[src/rtl/execute_cc_cond.sv]
// Execute-stage condition codes, jXX/cmov condition evaluation and the E-to-M pipeline register.
// CC and M update one edge after E; m_stall holds M and blocks CC, m_bubble loads a NOP. Optional EXEC_BRANCH_STATS_EN adds jXX counters.
module execute_cc_cond #(
  parameter int WIDTH = 32
) (
  input  logic             clk,
  input  logic             reset,
  input  logic             e_valid,
  input  logic [3:0]       e_icode,
  input  logic [3:0]       e_ifun,
  input  logic [WIDTH-1:0] alu_a,
  input  logic [WIDTH-1:0] alu_b,
  input  logic [WIDTH-1:0] alu_result,
  input  logic [WIDTH-1:0] e_valA,
  input  logic [3:0]       e_dstE,
  input  logic             m_exc,
  input  logic             w_exc,
  input  logic             m_stall,
  input  logic             m_bubble,
`ifdef EXEC_BRANCH_STATS_EN
  output logic [31:0]      jxx_total,
  output logic [31:0]      jxx_taken,
`endif
  output logic             cc_zf,
  output logic             cc_sf,
  output logic             cc_of,
  output logic             e_cnd,
  output logic             M_valid,
  output logic [3:0]       M_icode,
  output logic             M_cnd,
  output logic [WIDTH-1:0] M_valE,
  output logic [WIDTH-1:0] M_valA,
  output logic [3:0]       M_dstE
);

  localparam int MSB = WIDTH - 1;
  localparam logic [3:0] ICODE_NOP  = 4'h1;
  localparam logic [3:0] ICODE_CMOV = 4'h2;
  localparam logic [3:0] ICODE_OPQ  = 4'h6;
  localparam logic [3:0] ICODE_JXX  = 4'h7;
  localparam logic [3:0] REG_NONE   = 4'hF;

  logic zf_q, sf_q, of_q;
  logic zf_d, sf_d, of_d;
  logic new_zf, new_sf, new_of;
  logic set_cc;

  // Only the sign bits of the operands matter for overflow detection.
  logic unused_operand_bits;
  assign unused_operand_bits = ^{alu_a[MSB-1:0], alu_b[MSB-1:0]};

  always_comb begin
    new_zf = (alu_result == '0);
    new_sf = alu_result[MSB];
    new_of = 1'b0;
    case (e_ifun)
      4'h0:    new_of = (alu_a[MSB] == alu_b[MSB]) && (alu_result[MSB] != alu_a[MSB]);
      4'h1:    new_of = (alu_a[MSB] != alu_b[MSB]) && (alu_result[MSB] != alu_b[MSB]);
      default: new_of = 1'b0;
    endcase
  end

  assign set_cc = e_valid && (e_icode == ICODE_OPQ) && !m_exc && !w_exc && !m_stall;

  always_comb begin
    zf_d = zf_q;
    sf_d = sf_q;
    of_d = of_q;
    if (set_cc) begin
      zf_d = new_zf;
      sf_d = new_sf;
      of_d = new_of;
    end
  end

  always_ff @(posedge clk) begin
    if (reset) begin
      zf_q <= 1'b1;
      sf_q <= 1'b0;
      of_q <= 1'b0;
    end else begin
      zf_q <= zf_d;
      sf_q <= sf_d;
      of_q <= of_d;
    end
  end

  assign cc_zf = zf_q;
  assign cc_sf = sf_q;
  assign cc_of = of_q;

  // Condition uses the registered CC, so an OPq in the same slot does not affect it.
  always_comb begin
    e_cnd = 1'b0;
    case (e_ifun)
      4'h0:    e_cnd = 1'b1;
      4'h1:    e_cnd = (sf_q ^ of_q) | zf_q;
      4'h2:    e_cnd = sf_q ^ of_q;
      4'h3:    e_cnd = zf_q;
      4'h4:    e_cnd = !zf_q;
      4'h5:    e_cnd = !(sf_q ^ of_q);
      4'h6:    e_cnd = !(sf_q ^ of_q) && !zf_q;
      default: e_cnd = 1'b0;
    endcase
  end

  logic             m_valid_q, m_valid_d;
  logic [3:0]       m_icode_q, m_icode_d;
  logic             m_cnd_q,   m_cnd_d;
  logic [WIDTH-1:0] m_vale_q,  m_vale_d;
  logic [WIDTH-1:0] m_vala_q,  m_vala_d;
  logic [3:0]       m_dste_q,  m_dste_d;

  always_comb begin
    m_valid_d = m_valid_q;
    m_icode_d = m_icode_q;
    m_cnd_d   = m_cnd_q;
    m_vale_d  = m_vale_q;
    m_vala_d  = m_vala_q;
    m_dste_d  = m_dste_q;
    if (!m_stall) begin
      if (m_bubble) begin
        m_valid_d = 1'b0;
        m_icode_d = ICODE_NOP;
        m_cnd_d   = 1'b0;
        m_vale_d  = '0;
        m_vala_d  = '0;
        m_dste_d  = REG_NONE;
      end else begin
        m_valid_d = e_valid;
        m_icode_d = e_icode;
        m_cnd_d   = e_cnd;
        m_vale_d  = alu_result;
        m_vala_d  = e_valA;
        // A not-taken cmov must not write its destination.
        m_dste_d  = ((e_icode == ICODE_CMOV) && !e_cnd) ? REG_NONE : e_dstE;
      end
    end
  end

  always_ff @(posedge clk) begin
    if (reset) begin
      m_valid_q <= 1'b0;
      m_icode_q <= ICODE_NOP;
      m_cnd_q   <= 1'b0;
      m_vale_q  <= '0;
      m_vala_q  <= '0;
      m_dste_q  <= REG_NONE;
    end else begin
      m_valid_q <= m_valid_d;
      m_icode_q <= m_icode_d;
      m_cnd_q   <= m_cnd_d;
      m_vale_q  <= m_vale_d;
      m_vala_q  <= m_vala_d;
      m_dste_q  <= m_dste_d;
    end
  end

  assign M_valid = m_valid_q;
  assign M_icode = m_icode_q;
  assign M_cnd   = m_cnd_q;
  assign M_valE  = m_vale_q;
  assign M_valA  = m_vala_q;
  assign M_dstE  = m_dste_q;

`ifdef EXEC_BRANCH_STATS_EN
  logic [31:0] jxx_total_q, jxx_total_d;
  logic [31:0] jxx_taken_q, jxx_taken_d;
  logic        jxx_advance;

  assign jxx_advance = e_valid && (e_icode == ICODE_JXX) && !m_stall && !m_bubble;

  always_comb begin
    jxx_total_d = jxx_total_q;
    jxx_taken_d = jxx_taken_q;
    if (jxx_advance) begin
      if (jxx_total_q != 32'hFFFF_FFFF) jxx_total_d = jxx_total_q + 32'd1;
      if (e_cnd && (jxx_taken_q != 32'hFFFF_FFFF)) jxx_taken_d = jxx_taken_q + 32'd1;
    end
  end

  always_ff @(posedge clk) begin
    if (reset) begin
      jxx_total_q <= '0;
      jxx_taken_q <= '0;
    end else begin
      jxx_total_q <= jxx_total_d;
      jxx_taken_q <= jxx_taken_d;
    end
  end

  assign jxx_total = jxx_total_q;
  assign jxx_taken = jxx_taken_q;
`endif

endmodule

[config.mk]
export PLATFORM = ihp-sg13g2
export DESIGN_NAME = execute_cc_cond
export DESIGN_NICKNAME = d
export VERILOG_FILES = /design/src/rtl/execute_cc_cond.sv
export SDC_FILE = /design/constraint.sdc
export NUM_CORES = 1
export LEC_CHECK = 0
export BUFFER_PORTS_ARGS = -buffer_cell sg13g2_buf_2
export CELL_PAD_IN_SITES_DETAIL_PLACEMENT = 1
export CELL_PAD_IN_SITES_GLOBAL_PLACEMENT = 2
export CORE_AREA = 18 18 145 198
export DETAILED_ROUTE_END_ITERATION = 12
export DIE_AREA = 0 0 163 216
export MAX_ROUTING_LAYER = Metal4
export PLACE_DENSITY_LB_ADDON = 0.1
export SLEW_MARGIN = 20
export SYNTH_ARGS = -nofsm -noshare
export SYNTH_HDL_FRONTEND = slang
export SYNTH_SLANG_ARGS = --single-unit
[constraint.sdc]
create_clock -name clk -period 1.1 [get_ports clk]
set_input_delay 0.055 -clock clk [delete_from_list [all_inputs] [get_ports clk]]
set_output_delay 0.055 -clock clk [all_outputs]
set_load 0.05 [all_outputs]
## Word level (Yosys, flattened, before mapping)

Index checks and enable logic that the tools add are counted.

| cells by class | value |
|---|---|
| reductions and logical operators | 16 |
| equality and inequality tests | 12 |
| multiplexer cells | 9 |
| bitwise gates (word level) | 2 |

Operator list:

| kind | count |
|---|---|
| two-way mux 32 bit | 2 |
| zero test 32 bit | 1 |
| == test 4 x 3 -> 1 bit (second input constant) | 4 |
| == test 4 x 2 -> 1 bit (second input constant) | 3 |
| two-way mux 4 bit | 3 |
| logical AND 1 bit | 8 |
| case mux 1 bit (7 select lines) | 1 |
| zero test 1 bit | 6 |
| == test 4 x 1 -> 1 bit (second input constant) | 1 |
| zero test 4 bit | 1 |
| inequality test 1 bit | 3 |
| two-way mux 1 bit | 2 |
| case mux 1 bit (2 select lines) | 1 |
| == test 1 bit | 1 |
| OR 1 bit | 1 |
| bitwise XOR 1 bit | 1 |

| word-level totals | value |
|---|---|
| word-level logic and storage cells | 48 |
| register bits after elaboration | 77 |
| output and inout port bits | 78 |
| input bits | 147 |

## Depth between registers and ports, before layout

Gate-level depths: netlist of the first run.

| logic depth | value |
|---|---|
| word-level depth | 8 |
| gate-level depth with buffers | 5 |

## Worst setup path before layout of the first run

Ideal clock, no wire load.

| path | value |
|---|---|
| path type | register to output |
| start | reg of_q, in the netlist cc_of |
| end | out e_cnd |
| path buffers | 0 |
| stages on the path, launching flop included | 5 |
| data required time | 1.045 ns |
| setup slack | -0.032 ns |
| arrival time | 1.077 ns |
| cells stage by stage | dfrbpq_1 > xor2_1 > a21oi_1 > a221oi_1 > and2_1 |

| on the way | value |
|---|---|
| cells in the longest elaborated chain, start to end | 4 |
| elaborated cells on any way between the ends | 5 |
| those cells by class | mux: 1; bitwise: 2; reduce/logical: 2 |

Ends and longest elaborated chain:

| what | line | RTL |
|---|---|---|
| start, declared | 43 | `logic zf_q, sf_q, of_q;` |
| start signal, assigned | 80 | `of_q <= 1'b0;` |
| start signal, assigned | 84 | `of_q <= of_d;` |
| bitwise XOR 1 bit (*) | - |  |
| zero test 1 bit | 101, 102 |  |
| logical AND 1 bit | 102 | `4'h6: e_cnd = !(sf_q ^ of_q) && !zf_q;` |
| case mux 1 bit (7 select lines) (*) | 95 | `case (e_ifun)` |
| end, declared | 27 | `output logic e_cnd,` |

Every way passes the cells marked *; elsewhere a longest branch is shown, timed or not.

## Worst setup path after layout of the first run

| path | value |
|---|---|
| start | reg sf_q, in the netlist cc_sf |
| end | out e_cnd |

| on the way | value |
|---|---|
| cells in the longest elaborated chain, start to end | 4 |
| elaborated cells on any way between the ends | 5 |
| those cells by class | mux: 1; bitwise: 2; reduce/logical: 2 |

Ends and longest elaborated chain:

| what | line | RTL |
|---|---|---|
| start, declared | 43 |  |
| start signal, assigned | 79 | `sf_q <= 1'b0;` |
| start signal, assigned | 83 | `sf_q <= sf_d;` |
| bitwise XOR 1 bit (*) | - |  |
| zero test 1 bit | 101, 102 |  |
| logical AND 1 bit | 102 |  |
| case mux 1 bit (7 select lines) (*) | 95 |  |

Marked as above.

==> results of run 1 <==
==> flip-flops by register name, indices dropped and copies added, names as in the netlist <==
register  count
M_valE       32
cc_zf         1
M_cnd         1
cc_of         1
M_dstE        4
M_valA       32
M_valid       1
M_icode       4
cc_sf         1
==> cells in the mapped netlist (all sizes together) <==
library cell	count
inv	5
dfrbpq	77
xor2	2
and3	1
buf	24
nand2b	13
or4	1
or2	1
nor2	71
nand3b	1
nor3	8
o21ai	9
mux2	1
a22oi	66
a21o	1
nand4	4
nand3	1
nor4	10
and4	1
a221oi	1
and2	2
a21oi	9
nor2b	7
tiehi	1
==> through the flow <==
step / TNS [ns] / total power (W)
2_1_floorplan: 0 / 0.004296
3_3_place_gp: 0 / 0.004572
6_report: -0.03416 / 0.007826
5_1_grt: -0.1069 / 0.008078
4_1_cts: -0.05011 / 0.007902
3_5_place_dp: 0 / 0.004580
==> what timing repair did <==
item	4_1_cts	5_1_grt
pin swaps	3	3
endpoints found under the setup margin	1	9
endpoints found under the hold margin	71	0
cloned	0	0
setup buffers	5	3
gates resized for setup	7	2
hold buffers	71	0
==> worst paths after layout <==
path / end / cells past startpoint
worst min-delay path: M_valA[25]$_SDFFE_PP0N_ / 5
worst max register to register: M_cnd$_SDFFE_PP0N_ / 6
worst max-delay path: e_cnd / 5
worst min register to register: M_valA[25]$_SDFFE_PP0N_ / 2
==> final cells by class <==
cell class / count / share of cell area, %
tie: 77 / 5.549
clock inverter: 3 / 0.1621
inverter: 5 / 0.2702
sequential: 77 / 37.51
timing repair buffer: 276 / 29.47
multi-input combinational: 210 / 19.60
clock buffer: 17 / 7.440
==> routing by layer <==
metal	up-vias	GRT usage [%]	share of wire, %
Metal1	1822	-	-
Metal2	1556	18.24	58
Metal3	16	10.48	42
Metal4	0	0	0.19
Metal5	-	-	0
==> placed cells by master (no fill, tap or decap), drive strengths merged <==
cell type,count
nor2b,7
xor2,2
nand4,4
o21ai,9
a21oi,9
nor4,10
a21o,1
and2,2
nor2,71
and3,1
and4,1
tiehi,77
or4,1
dlygate4sd3,71
nand2b,13
nor3,8
a22oi,66
buf,222
nand3b,1
dfrbpq,77
nand3,1
a221oi,1
mux2,1
or2,1
inv,8
==> power by group through the flow <==
stage | sequential [W] | clock [W] | combinational (W)
2_1_floorplan | 0.00411 | 0 | 0.000190
3_3_place_gp | 0.00395 | 0 | 0.000623
3_5_place_dp | 0.00395 | 0 | 0.000628
4_1_cts | 0.00392 | 0.00319 | 0.000794
5_1_grt | 0.00392 | 0.00330 | 0.000857
6_report | 0.00392 | 0.00312 | 0.000790
==> worst register-to-register path, stage delays in order (launching register included) <==
cell and delay (ns):
sg13g2_dfrbpq_2 0.19, sg13g2_xor2_1 0.14, sg13g2_a21oi_1 0.06, sg13g2_a221oi_1 0.16, sg13g2_buf_1 0.10, sg13g2_buf_1 0.12
sg13g2_a21o_1 0.13
==> cells by family (layout without fill, tap and decap cells) <==
family                    after synthesis  count (layout)  synth area share (%)
and+or+nand+nor                       121             121                 17.00
AOI/OAI and AO/OA                      86              86                 15.22
DFF                                    77              77                 63.33
buffers and inverters                  29             301                 3.534
xor gates and xnor gates                2               2                0.4874
other                                   1              77                0.1219
muxes                                   1               1                0.3046
==> metrics.txt, run 1 <==
vias in the first global route=3,802; relative contribution of the clock network to total power=39.8%; share of the clock period used by the worst path after layout=103.1%; routability cong.=0.6674; die area=35,210 um^2; starting density of the core=26.47%; Sw Share=17.94%; Final Util=44.74%; Synth area leader=sg13g2_dfrbpq_1; buffers from clock root to sink, at most=2; initial antenna violation count=0; share of the synthesized area in the top cell type=63.33%; number of placement rows=47; TAP cells=0; cell area after technology mapping=5958 um^2; CP Max Fanout=2; max-fanout violation count=1; number of clock buffers inserted by TritonCTS=17; transition at the pin with the smallest max-transition slack=0.2716 ns; area occupied by multi-input gates=1974 um^2; delay of the slowest cell on the worst path=0.19 ns; total congestion overflow=0; total length of routed Metal4 wires=35 um; half-perimeter wire length after detailed placement=14.25 mm; number of endpoints with negative hold slack in the final report=0; critical path, cell by cell=xor2_1 -> a21oi_1 -> a221oi_1 -> and2_2 -> buf_8; highest clock rate=881.7 MHz; startpoint type of the worst setup path=register; routed length on Metal2=10.45 mm; diode insertion count for antenna repair=0; violations in the final reports=max-fanout violations, negative setup slack; Antenna Nets Post-Route=0; fill cell total of the finished layout=1,582; Clk Latency, worst-skew pair=0.30 ns; number of ports placed on the die boundary=225; IO Port Bufs=162; die boundary width=163 um; Post-Syn Area per Cell=18.80 um^2; flop2flop setup slack=0.08 ns; finished layout cell area=10,070 um^2; worst hold margin=0.004403 ns; wire length reported by the detailed router=18.03 mm; clock transition at the register clock pins on the worst setup and hold paths after CTS=0.03 ns; source of the worst register-to-register timing path=cc_sf$_SDFFE_PP0P_; final net count=811; total setup violations reported at the end of the flow=1; total vias in the final route=3,394; clock tree skew after final layout=0.0009214 ns; Die Y=216 um; final routed wire length divided by cell count=27.11 um; hold path startpoint=e_valA[25]; final critical path time including I/O delays and setup=1.134 ns; Crit Path Class=register to output pin; start point of the critical path=cc_sf$_SDFFE_PP0P_; portion of total power attributed to sequential cells=50.1%; Max Cap Viol=0; Metal3 wirelength from detailed routing=7.548 mm; Starting DRT DRC Count=121; wire length of the first global-routing pass=27.46 mm; arrival time at the worst endpoint=1.08 ns; largest vdd supply drop=7.956 mV; GRT Util Overall=9.644%; TritonRoute pass-1 iters=4; sequential area share after synthesis=63.33%; cell with the largest stage delay on the worst path=sg13g2_dfrbpq_2; endpoint kind of the worst setup timing path=output pin; warnings from Yosys=1; number of cells in the design after placement=568; Leak=793.4 nW; synth unique cells=25; clock tree from TritonCTS=built; most area-consuming cells after synthesis=sg13g2_dfrbpq_1, sg13g2_a22oi_1, sg13g2_nor2_1; required time reported for the critical path endpoint=1.04 ns; number of standard cells after synthesis=317; max-slew violation count=0; maximum number of pins on one net before global-route repair=17; WP buf/inv=1; Placed Instance Area=8076 um^2; power density of the placed cells=777.1 nW/um^2; final setup slack of the worst path=-0.03416 ns; area of all sequential standard cells=3778 um^2; internal power=0.006421 W; total clock sinks=77; Switch Pwr=0.001404 W; core area=22,510 um^2; total DRC errors in the routed layout=0; Layout Area Growth over Synthesis=69.03%; Via-to-Cell Ratio=5.104; result of the run=finished with violations; family with the most delay on the worst path=compound AO/OA/AOI/OAI gates; clock root cell=sg13g2_buf_8; synthesized flop and latch total=77; number of H-tree branching levels=4; setup repair after global routing missed its margin=yes; max-slew headroom at the worst pin=89.17%; Cell Count, Final, Fillers Out=665; fraction of final layout cells sized beyond drive strength 1=28.72%; Placement Setup Slack=0.1123 ns; share of total power in combinational logic=10.1%; classification of the worst-slack hold path=primary input to register
(Power assumes the default switching activity.)
==> inputs of run 2 (changes only) <==
--- a/config.mk
+++ b/config.mk
@@ -13,6 +13,7 @@
 export DIE_AREA = 0 0 163 216
 export MAX_ROUTING_LAYER = Metal4
 export PLACE_DENSITY_LB_ADDON = 0.1
+export SKIP_LAST_GASP = 1
 export SLEW_MARGIN = 20
 export SYNTH_ARGS = -nofsm -noshare
 export SYNTH_HDL_FRONTEND = slang
==> run 2 against run 1 <==
- the flow still finishes with violations (max-fanout violations, negative setup slack)
- count of clock-buffer cells in the layout unchanged
- via count about the same
- non-clock buffer count unchanged
- fmax about the same
- clock power about the same
- sequential power about the same
- critical path depth unchanged
- power about the same
- first-iteration DRC count decreased by 1.7%
==> metrics.txt, run 2 (synthesis gave the netlist of run 1 again) <==
result of the run=finished with violations; violations in the final reports=max-fanout violations, negative setup slack; vias in the first global route=3,804; most frequent cells in the layout=sg13g2_buf_2, sg13g2_tiehi, sg13g2_dfrbpq_1; TritonRoute pass-1 iters=4; buffers from clock root to sink, at most=2; routability cong.=0.6674; clock transition at the register clock pins on the worst setup and hold paths after CTS=0.03 ns; Total Negative Setup Slacks=-0.03458 ns; Leak=793.4 nW; number of H-tree branching levels=4; diode insertion count for antenna repair=0; clock tree skew after final layout=0.0009210 ns; classification of the worst-slack hold path=primary input to register; number of endpoints with negative hold slack in the final report=0; final net count=811; Clk Latency, worst-skew pair=0.30 ns; endpoint kind of the worst setup timing path=output pin; total DRC errors in the routed layout=0; transition at the pin with the smallest max-transition slack=0.2719 ns; total setup violations reported at the end of the flow=1; Die Y=216 um; Max Cap Viol=0; total vias in the final route=3,392; max-fanout violation count=1; IO Port Bufs=162; starting density of the core=26.47%; wire length of the first global-routing pass=27.48 mm; initial antenna violation count=0; most common cell after layout, fill and taps aside=sg13g2_buf_2; area occupied by multi-input gates=1974 um^2; final critical path time including I/O delays and setup=1.135 ns; Crit Path Class=register to output pin; number of ports placed on the die boundary=225; die boundary width=163 um; share of total power in combinational logic=10.1%; startpoint type of the worst setup path=register; max-slew violation count=0; largest vdd supply drop=7.954 mV; setup repair after global routing missed its margin=yes; TAP cells=0; GRT Util Overall=9.651%; half-perimeter wire length after detailed placement=14.25 mm; die area=35,210 um^2; portion of total power attributed to sequential cells=50.0%; total congestion overflow=0; Antenna Nets Post-Route=0; finished layout cell area=10,070 um^2; relative contribution of the clock network to total power=39.9%; highest clock rate=881.4 MHz; fraction of final layout cells sized beyond drive strength 1=28.72%; Placed Instance Area=8076 um^2; clock root cell=sg13g2_buf_8; clock tree from TritonCTS=built; internal power=0.006421 W; Layout Area Growth over Synthesis=69.03%; number of placement rows=47; Sw Share=17.98%; fill cell total of the finished layout=1,582; maximum number of pins on one net before global-route repair=17; CP Max Fanout=2; share of the clock period used by the worst path after layout=103.1%; total clock sinks=77; Switch Pwr=0.001408 W; arrival time at the worst endpoint=1.08 ns; final setup slack of the worst path=-0.03458 ns; wire length reported by the detailed router=18.03 mm; max-slew headroom at the worst pin=89.16%; number of clock buffers inserted by TritonCTS=17; required time reported for the critical path endpoint=1.04 ns; Starting DRT DRC Count=119; power density of the placed cells=777.4 nW/um^2; core area=22,510 um^2; final routed wire length divided by cell count=27.11 um; area of all sequential standard cells=3778 um^2; Via-to-Cell Ratio=5.101
-- run 2: cell type report --
type                       count  area share, %
sequential                    77          37.51
timing repair buffer         276          29.47
multi-input combinational    210          19.60
clock buffer                  17          7.440
tie                           77          5.549
inverter                       5         0.2702
clock inverter                 3         0.1621
-- run 2: critical path, cell delays in order, from the launching register on --
cell and delay [ns]:
sg13g2_dfrbpq_2 0.19, sg13g2_xor2_1 0.14, sg13g2_a21oi_1 0.06, sg13g2_a221oi_1 0.16
sg13g2_and2_2 0.15, sg13g2_buf_8 0.09
-- run 2: final timing paths --
path                            from                       to  slack [ns]  depth (start not counted)
max               cc_sf$_SDFFE_PP0P_                    e_cnd       -0.03                          5
min                       e_valA[25]  M_valA[25]$_SDFFE_PP0N_       0.004                          5
max reg2reg       cc_sf$_SDFFE_PP0P_       M_cnd$_SDFFE_PP0N_        0.08                          6
min reg2reg  M_valA[25]$_SDFFE_PP0N_  M_valA[25]$_SDFFE_PP0N_        0.32                          2
-- run 2: power groups by stage --
stage               logic, W  registers (W)  clock network (W)
floorplan           0.000190        0.00411                  0
global route        0.000857        0.00392            0.00330
CTS                 0.000793        0.00392            0.00319
global placement    0.000623        0.00395                  0
detailed placement  0.000628        0.00395                  0
finish              0.000791        0.00392            0.00312
-- run 2: timing repair --
item | 4_1_cts | 5_1_grt
hold endpoints to repair | 71 | 0
setup buffers | 5 | 3
pin swaps | 3 | 3
endpoints found under the setup margin | 1 | 9
hold buffers | 71 | 0
gates cloned | 0 | 0
resized for setup | 6 | 2
-- run 2: metal layers --
metal   GRT usage [%]  routed length (um)
Metal5              -                   0
Metal4              0                  35
Metal3          10.49                7555
Metal2          18.26               10440
-- run 2: metrics by stage --
stage / total power, W / std cells / hold slack (ns) / utilization (%) / setup WS (ns)
3_5_place_dp: 0.004580 / 568 / 0.2514 / 35.87 / 0.1123
6_report: 0.007830 / 665 / 0.004445 / 44.74 / -0.03458
4_1_cts: 0.007901 / 664 / 0.0007672 / 44.69 / -0.05011
3_3_place_gp: 0.004572 / 568 / 0.2449 / 35.87 / 0.1196
5_1_grt: 0.008079 / 665 / 0.005476 / 44.74 / -0.1069
2_1_floorplan: 0.004296 / 393 / 0.1643 / - / 0.001153
==> inputs of run 3 (changes only) <==
--- a/config.mk
+++ b/config.mk
@@ -5,12 +5,13 @@
 export SDC_FILE = /design/constraint.sdc
 export NUM_CORES = 1
 export LEC_CHECK = 0
+export ABC_AREA = 1
 export BUFFER_PORTS_ARGS = -buffer_cell sg13g2_buf_2
 export CELL_PAD_IN_SITES_DETAIL_PLACEMENT = 1
 export CELL_PAD_IN_SITES_GLOBAL_PLACEMENT = 2
-export CORE_AREA = 18 18 145 198
+export CORE_AREA = 18 18 145 199
 export DETAILED_ROUTE_END_ITERATION = 12
-export DIE_AREA = 0 0 163 216
+export DIE_AREA = 0 0 163 217
 export MAX_ROUTING_LAYER = Metal4
 export PLACE_DENSITY_LB_ADDON = 0.1
 export SKIP_LAST_GASP = 1
==> run 3 against run 2 <==
- the flow finishes with violations (max-fanout violations)
- count of clock-buffer cells in the layout is the same
- power grew 0.37%
- die area grew 0.46%
- worst hold slack better by 0.014 ns
- clock skew increased by 0.0025 ns
- via count fell by 1.7%
- first-iteration DRC count decreased by 34%
- core utilization up 0.64 points
- critical endpoint unchanged
- largest cell class unchanged
- largest power group unchanged
==> metrics.txt, run 3 <==
wire length reported by the detailed router=17.67 mm; number of H-tree branching levels=4; final net count=828; clock tree from TritonCTS=built; total clock sinks=77; die boundary width=163 um; ranking of synthesized cells by instance count=sg13g2_dfrbpq_1, sg13g2_nor2_1, sg13g2_a22oi_1, sg13g2_buf_1, sg13g2_nand2_1; Starting DRT DRC Count=79; classification of the worst-slack hold path=primary input to register; arrival time at the worst endpoint=0.96 ns; number of standard cells after synthesis=327; Final Util=45.38%; Leak=788.4 nW; final routed wire length divided by cell count=25.90 um; starting density of the core=26.56%; share of the synthesized area in the top cell type=63.12%; fill cell total of the finished layout=1,546; TritonRoute pass-1 iters=4; maximum number of pins on one net before global-route repair=17; number of placement rows=47; number of ports placed on the die boundary=225; sequential area share after synthesis=63.12%; power density of the placed cells=769.2 nW/um^2; post-route total power=0.007858 W; synth unique cells=21; synthesized flop and latch total=77; clock transition at the register clock pins on the worst setup and hold paths after CTS=0.03 ns; setup repair after global routing missed its margin=yes; half-perimeter wire length after detailed placement=14.05 mm; number of clock buffers inserted by TritonCTS=17; vias in the first global route=3,804; highest clock rate=985.9 MHz; GRT Util Overall=9.356%; Clk Latency, worst-skew pair=0.29 ns; flop2flop setup slack=0.15 ns; Antenna Nets Post-Route=0; startpoint type of the worst setup path=register; core area=22,510 um^2; finished layout cell area=10,220 um^2; max-fanout violation count=1; number of endpoints with negative hold slack in the final report=0; Crit Path Class=register to output pin; final setup slack of the worst path=0.08570 ns; max-slew violation count=0; most frequent cells in the layout=sg13g2_buf_2, sg13g2_tiehi, sg13g2_dfrbpq_1, sg13g2_nor2_1, sg13g2_dlygate4sd3_1; most area-consuming cells after synthesis=sg13g2_dfrbpq_1, sg13g2_a22oi_1, sg13g2_nor2_1; cell area after technology mapping=5978 um^2; most common cell after layout, fill and taps aside=sg13g2_buf_2; share of the clock period used by the worst path after layout=92.21%; primary flip-flop cell chosen by synthesis mapping=sg13g2_dfrbpq_1; initial antenna violation count=0; fraction of final layout cells sized beyond drive strength 1=30.21%; CP Max Fanout=3; Via-to-Cell Ratio=4.889; worst hold margin=0.01818 ns; die area=35,370 um^2; Die Y=217 um; wire length of the first global-routing pass=26.74 mm; max-slew headroom at the worst pin=90.80%; final critical path time including I/O delays and setup=1.014 ns; IO Port Bufs=162; total congestion overflow=0; largest vdd supply drop=13.46 mV; total setup violations reported at the end of the flow=0; routability cong.=0.6826; clock root cell=sg13g2_buf_8; transition at the pin with the smallest max-transition slack=0.2306 ns; warnings from Yosys=1; Layout Area Growth over Synthesis=70.90%; violations in the final reports=max-fanout violations; Max Cap Viol=0; clock tree skew after final layout=0.003439 ns; buffers from clock root to sink, at most=2; total vias in the final route=3,334; Synth area leader=sg13g2_dfrbpq_1; endpoint kind of the worst setup timing path=output pin; result of the run=finished with violations; total DRC errors in the routed layout=0; Placement Setup Slack=0.06282 ns; TAP cells=0; Post-Syn Area per Cell=18.28 um^2; Placed Instance Area=8188 um^2; required time reported for the critical path endpoint=1.04 ns; diode insertion count for antenna repair=0
==> run 3: timing repair <==
action                                 CTS  global route
setup endpoints to repair                0             5
gates resized for setup                  0             8
endpoints found under the hold margin   68             0
hold buffers                            74             0
setup buffers                            0             1
==> run 3: worst max-delay path, stage by stage, from the launching register on <==
cell	delay [ns]
sg13g2_dfrbpq_2	0.19
sg13g2_xnor2_1	0.12
sg13g2_nor2_2	0.07
sg13g2_nor2_2	0.04
sg13g2_nor2b_2	0.06
sg13g2_nand2_2	0.08
sg13g2_buf_8	0.11
==> run 3: through the flow <==
stage	std cells	TNS [ns]
after CTS	681	0
after detailed placement	587	0
final	682	0
after floorplan	403	0
after global routing	682	-0.02052
after global placement	587	0
==> run 3: area by class of cell <==
cell class	count	area, um^2	share of cell area, %
timing repair buffer	283	3081	30.15
tie	77	558.8	5.470
multi-input combinational	212	1958	19.16
sequential	77	3776	36.96
inverter	13	78.02	0.7636
clock buffer	17	749.3	7.334
clock inverter	3	16.33	0.1598
==> run 3: power by group <==
part	internal (W)	total, W	switching [W]
sequential	0.00389	0.00393	0.0000323
clock	0.00218	0.00312	0.000938
combinational	0.000363	0.000813	0.000449
total	0.00644	0.00786	0.00142
==> run 3: routing by layer <==
| metal | GRT usage (%) | routed length (um) |
|---|---|---|
| Metal2 | 16.48 | 9512 |
| Metal3 | 11.14 | 8099 |
| Metal4 | 0 | 53 |
| Metal5 | - | 0 |
==> run 3: final timing paths <==
path | from | end | cells past startpoint
max | cc_sf$_SDFFE_PP0P_ | e_cnd | 6
min | e_dstE[2] | M_dstE[2]$_SDFFE_PP1N_ | 5
max reg2reg | cc_sf$_SDFFE_PP0P_ | M_dstE[0]$_SDFFE_PP1N_ | 8
min reg2reg | M_cnd$_SDFFE_PP0N_ | M_cnd$_SDFFE_PP0N_ | 2
==> run 3: cells by family (layout without fill, tap and decap cells) <==
family / Yosys count / count (layout) / share of synthesized area, %
xor+xnor: 2 / 2 / 0.4858
compound gates: 81 / 81 / 14.32
buf+inv: 37 / 316 / 4.585
simple gates: 129 / 129 / 17.37
flops: 77 / 77 / 63.12
other cells: 1 / 77 / 0.1214
